**src/rtl/rng_stream_rx.sv**
```systemverilog
// AXI-Stream consumer for the 32-bit TRNG word stream: frame-length checking, byte/sum counters, FWFT FIFO.
// Optional feature macro: RNG_RX_SUM_EN enables the RX_SUM wrapping-sum accumulator.
module rng_stream_rx #(
  parameter int FIFO_AW = 4
) (
  input  logic               ACLK,
  input  logic               ARESET,
  input  logic [31:0]        S_AXIS_TDATA,
  input  logic               S_AXIS_TLAST,
  input  logic               S_AXIS_TVALID,
  output logic               S_AXIS_TREADY,
  input  logic               RX_GO,
  input  logic               RX_STOP,
  input  logic [31:0]        RX_EXPECT_BYTES,
  output logic               RX_BUSY,
  output logic               RX_DONE,
  output logic [1:0]         RX_ERR,
  output logic [31:0]        RX_RCVD_BYTES,
  output logic [31:0]        RX_SUM,
  input  logic               RD_EN,
  output logic [31:0]        RD_DATA,
  output logic               RD_EMPTY,
  output logic [FIFO_AW:0]   RD_COUNT
);

  localparam int DEPTH = 2 ** FIFO_AW;
  localparam logic [FIFO_AW-1:0] PTR_ONE = 1;
  localparam logic [FIFO_AW:0]   CNT_ONE = 1;

  typedef enum logic {IDLE, RECV} state_t;

  state_t              state_q, state_d;
  logic [31:0]         expect_q, expect_d;
  logic [31:0]         rcvd_q, rcvd_d;
  logic [1:0]          err_q, err_d;
  logic                done_q, done_d;
  logic [FIFO_AW-1:0]  wr_ptr_q, wr_ptr_d;
  logic [FIFO_AW-1:0]  rd_ptr_q, rd_ptr_d;
  logic [FIFO_AW:0]    count_q, count_d;
  logic [31:0]         mem_q [DEPTH];

  logic                full, empty, accept, pop, frame_end;
  logic [1:0]          end_err;
  logic [31:0]         rcvd_inc;

  // count never exceeds DEPTH, so its MSB alone marks full
  assign full          = count_q[FIFO_AW];
  assign empty         = (count_q == '0);
  assign S_AXIS_TREADY = (state_q == RECV) && !full;
  assign accept        = S_AXIS_TVALID && S_AXIS_TREADY;
  assign pop           = RD_EN && !empty;
  assign rcvd_inc      = rcvd_q + 32'd4;

  assign RX_BUSY       = (state_q == RECV);
  assign RX_DONE       = done_q;
  assign RX_ERR        = err_q;
  assign RX_RCVD_BYTES = rcvd_q;
  assign RD_EMPTY      = empty;
  assign RD_COUNT      = count_q;
  assign RD_DATA       = empty ? 32'd0 : mem_q[rd_ptr_q];

  always_comb begin
    frame_end = 1'b0;
    end_err   = 2'd0;
    if (accept) begin
      if (expect_q == '0) begin
        frame_end = S_AXIS_TLAST;
      end else if (rcvd_inc == expect_q) begin
        frame_end = 1'b1;
        end_err   = S_AXIS_TLAST ? 2'd0 : 2'd2;
      end else if (S_AXIS_TLAST) begin
        frame_end = 1'b1;
        end_err   = 2'd1;
      end
    end
  end

  always_ff @(posedge ACLK or posedge ARESET) begin
    if (ARESET) state_q <= IDLE;
    else        state_q <= state_d;
  end

  always_comb begin
    state_d = state_q;
    case (state_q)
      IDLE:    if (RX_GO) state_d = RECV;
      RECV:    if (RX_STOP || frame_end) state_d = IDLE;
      default: state_d = IDLE;
    endcase
  end

  // RX_STOP outranks frame-end, but the beat handshaken alongside it still counts
  always_comb begin
    expect_d = expect_q;
    rcvd_d   = rcvd_q;
    err_d    = err_q;
    done_d   = 1'b0;
    if (state_q == IDLE) begin
      if (RX_GO) begin
        expect_d = {RX_EXPECT_BYTES[31:2], 2'b00};
        rcvd_d   = '0;
        err_d    = 2'd0;
      end
    end else begin
      if (accept) rcvd_d = rcvd_inc;
      if (RX_STOP) begin
        err_d = 2'd3;
      end else if (frame_end) begin
        err_d  = end_err;
        done_d = 1'b1;
      end
    end
  end

  always_comb begin
    wr_ptr_d = accept ? wr_ptr_q + PTR_ONE : wr_ptr_q;
    rd_ptr_d = pop    ? rd_ptr_q + PTR_ONE : rd_ptr_q;
    case ({accept, pop})
      2'b10:   count_d = count_q + CNT_ONE;
      2'b01:   count_d = count_q - CNT_ONE;
      default: count_d = count_q;
    endcase
  end

  always_ff @(posedge ACLK or posedge ARESET) begin
    if (ARESET) begin
      expect_q <= '0;
      rcvd_q   <= '0;
      err_q    <= 2'd0;
      done_q   <= 1'b0;
      wr_ptr_q <= '0;
      rd_ptr_q <= '0;
      count_q  <= '0;
    end else begin
      expect_q <= expect_d;
      rcvd_q   <= rcvd_d;
      err_q    <= err_d;
      done_q   <= done_d;
      wr_ptr_q <= wr_ptr_d;
      rd_ptr_q <= rd_ptr_d;
      count_q  <= count_d;
    end
  end

  // storage is not reset; RD_DATA is masked to zero while empty
  always_ff @(posedge ACLK) begin
    if (accept) mem_q[wr_ptr_q] <= S_AXIS_TDATA;
  end

`ifdef RNG_RX_SUM_EN
  logic [31:0] sum_q, sum_d;

  always_comb begin
    sum_d = sum_q;
    if (state_q == IDLE && RX_GO) sum_d = '0;
    else if (accept)              sum_d = sum_q + S_AXIS_TDATA;
  end

  always_ff @(posedge ACLK or posedge ARESET) begin
    if (ARESET) sum_q <= '0;
    else        sum_q <= sum_d;
  end

  assign RX_SUM = sum_q;
`else
  assign RX_SUM = 32'd0;
`endif

endmodule

```
**config.mk**
```make
export PLATFORM = asap7
export DESIGN_NAME = rng_stream_rx
export DESIGN_NICKNAME = d
export VERILOG_FILES = /design/src/rtl/rng_stream_rx.sv
export SDC_FILE = /design/constraint.sdc
export NUM_CORES = 1
export LEC_CHECK = 0
export ABC_AREA = 1
export ABC_CLOCK_PERIOD_IN_PS = 670
export BUFFER_PORTS_ARGS = -buffer_cell BUFx3_ASAP7_75t_R
export CAP_MARGIN = 15
export CORE_ASPECT_RATIO = 1.4
export CORE_MARGIN = 0.75
export CORE_UTILIZATION = 44
export CORNER = WC
export CTS_CLUSTER_SIZE = 28
export DETAILED_ROUTE_END_ITERATION = 6
export GPL_ROUTABILITY_DRIVEN = 0
export SETUP_SLACK_MARGIN = 2.0
export SYNTH_ARGS = -nofsm -noshare
export SYNTH_HDL_FRONTEND = slang
export SYNTH_SLANG_ARGS = --single-unit
```
**constraint.sdc**
```tcl
# times in ps, capacitances in fF
create_clock -name ACLK -period 670 [get_ports ACLK]
set_input_delay 67 -clock ACLK [delete_from_list [all_inputs] [get_ports ACLK]]
set_output_delay 67 -clock ACLK [all_outputs]
set_load 0.5 [all_outputs]
```
==> flow_summary.ini <==
[setup_path]
critical_path.max_stage_delay_ps = 99
crit_path_end_kind = output pin
cpMostUsedCell = AO21x1
path_class = register to output pin
path_cells = BUFx6f > BUFx6f > BUFx16f > AO21x1 > AO21x1 > AO21x1 > AO21x1 > AOI21x1 > BUFx3
worstPathMaxFanout = 29
cp_top_family = compound AO/OA/AOI/OAI gates
startpoint_type = register
cp_slowest_cell = DFFASRHQNx1
critPathBufInv = 4
worstPathArrival_ps = 583
crit_required_ps = 603

[placed_design]
hpwl_um = 5870
dp.cells = 3588
place_ws_ps = 9.96
place.port_buffers = 141
place_area_um2 = 422

[power_and_ir_drop]
ir_drop_v = 0.00407
leakage_uw = 4.96
power.density_nw_per_um2 = 8790

[timing]
hold_viol = 0
worst_slew_pin_slew_ps = 229
worst_clock_skew_ps = 14.5
slew_headroom_pct = 28.3
rsz0062_at_grt = true
hold_ws_ps = 9.32
fin_crit_sh_pct = 97.0
worst_slack_ps = 20.1
finalMaxSlewViolations = 0
setup_viol = 0
period_needed_ps = 650
fmax_ghz = 1.54

[die]
io_pins = 178
core.rowCount = 133
core-area_um2 = 927
die_h_um = 37.7
die_area_um2 = 1030
start_util_pct = 44.4
die_x_um = 27.3

[clock_network]
h-tree-depth = 2
clock_path_buffers = 3
cts_tree = done
tritoncts_num_sinks = 589
clk_latency_ps = 137
path_clk_slew_ps = 26
root_buffer = BUFx8
cts_made_buffers = 34

[synth]
synth-compound-area-share_pct = 30.4
synth_top_area_share_pct = 36.3
seq_area_frac_synth_pct = 43.4
syn_area_um2 = 411
ys_seq_elements = 589
synthTopCellsByCount = 1256 x AO21x1, 599 x NOR2x1, 512 x DFFHQNx1, 327 x BUFx2, 112 x INVx1
syn_avg_cell_area_um2 = 0.127
synthSimpleGateAreaFrac_pct = 18.1
synth_xor_area_share_pct = 0.861
synth_top_area_cell = DFFHQNx1
netlist_instances = 3251
synthDistinctLibCells = 38
yosysMostFrequentCell = AO21x1
synth_comb_area_leader = compound AO/OA/AOI/OAI gates
synthAdderAreaFrac_pct = 0.0992
yosysWarningCount = 1
ys_top_cells_by_area = DFFHQNx1 36%, AO21x1 27%, NOR2x1 13%
ys_async_sr_fraction_pct = 13.1
synth_flop_cell = DFFHQNx1

[route]
vias_per_cell = 7.63
vias = 28838
drtIter0Drc = 465
drt_pass1_iterations = 4
drc_errors = 0
wl_per_cell_um = 2.55
ant_nets = 0
routed_wl_um = 9640

[cells_and_area]
areaGrowthSynthToFinish_pct = 9.04
final_nets = 3495
fill_cells = 4613
fin_cells = 3779
fin_util_pct = 48.4
final_layout_size_suffix_gt1_share_pct = 14.4
final_area_um2 = 449
antenna_cells = 0

[global_routing]
gr-usage-all-layers_pct = 11.0
grt_pass1_vias = 26845
grt.overflow.total = 0
grt_pass1_wl_um = 14500
grt_max_degree = 69

[run_status]
status = completed

[job]
max_cap_violations = 0

[hold_path]
hold_class = input pin to register
[path summary, 6_finish.rpt]
kind	start	to	slack, ps	cells past startpoint
min in group asynchronous	ARESET	RX_RCVD_BYTES[2]	17	4
max in group asynchronous	ARESET	expect_q[25]	476	5
max	rd_ptr_q[0]	RD_DATA[29]	20	9
min reg2reg	RX_ERR[0]	RX_ERR[0]	86	1
min	RX_EXPECT_BYTES[24]	expect_q[24]	9	4
max reg2reg	RX_RCVD_BYTES[8]	RX_DONE	24	15
[placed cells by master (no fill, tap or decap), drive strengths merged]
cell type and instances:
AO21 1256, NOR2 607, DFFHQN 512, BUF 403, INV 131, DFFASRHQN 77
TIEHI 77, NAND2 74, AOI21 58, AND3 50, OAI21 34, TIELO 34
AO32 26, XOR2 22, NAND3 20, AND2 17, NOR3 17, OR3 7
AND4 6, OA21 4, AND5 3, OR2 2, OAI22 2, FA 2
CKINVDC 2, AO31 1, AOI211 1, AOI22 1
[where the power goes]
| part | internal [uW] | switching (uW) | total [uW] | leakage, uW |
|---|---|---|---|---|
| Clock | 318 | 294 | 613 | 0.292 |
| Sequential | 1370 | 216 | 1590 | 1.86 |
| Combinational | 974 | 766 | 1740 | 2.81 |
| Total | 2660 | 1280 | 3940 | 4.96 |
[sequential cells by signal, summed over array words and instances (netlist names)]
signal,count
RX_DONE,1
mem_q,512
expect_q,30
RX_ERR,2
wr_ptr_q,4
RX_RCVD_BYTES,30
RD_COUNT,5
rd_ptr_q,4
RX_BUSY,1
[through the flow]
| step | setup TNS (ps) | total power (uW) |
|---|---|---|
| 2_1_floorplan | 0 | 3020 |
| 3_3_place_gp | 0 | 3290 |
| 3_5_place_dp | 0 | 3300 |
| 4_1_cts | -4.76 | 3930 |
| 5_1_grt | -4.81 | 4080 |
| 6_report | 0 | 3940 |
[tightest hold or removal path, delay by kind of cell]
| kind | cells | cell delay [ps] |
|---|---|---|
| buffers and inverters | 3 | 73 |
| AOI/OAI and AO/OA | 1 | 30 |
[area by class of cell]
type                    count  area [um^2]  area share (%)
multi-input cells        2210          203            45.3
clock buffers              49         12.7            2.82
inverters                 120         5.55            1.24
well taps                 333         9.71            2.16
flip-flops and latches    589          178            39.8
clock inverters            11         1.63           0.364
tie cells                 111         4.86            1.08
repair inverters            2        0.117          0.0260
repair buffers            354         32.3            7.20
[logic make-up after synthesis]
family | after synthesis
xor+xnor | 22
compound gates | 1383
other cells | 2
buf+inv | 450
simple gates | 803
flops | 589
fa+ha+maj | 2
[layer usage]
metal	wire length, um	vias up	track usage, %
M5	236	0	2.03
M1	-	11101	-
M6	0	0	0
M4	761	166	1.69
M7	0	-	0
M3	5060	1529	24.5
M2	3590	16042	24.6
[what timing repair did]
action,CTS,global route
setup buffers,2,19
hold buffers,101,3
endpoints found under the setup margin,32,36
cloned,2,4
pin swaps,0,4
resized for setup,34,21
hold endpoints to repair,584,3
Power figures use the tool's default switching activity.
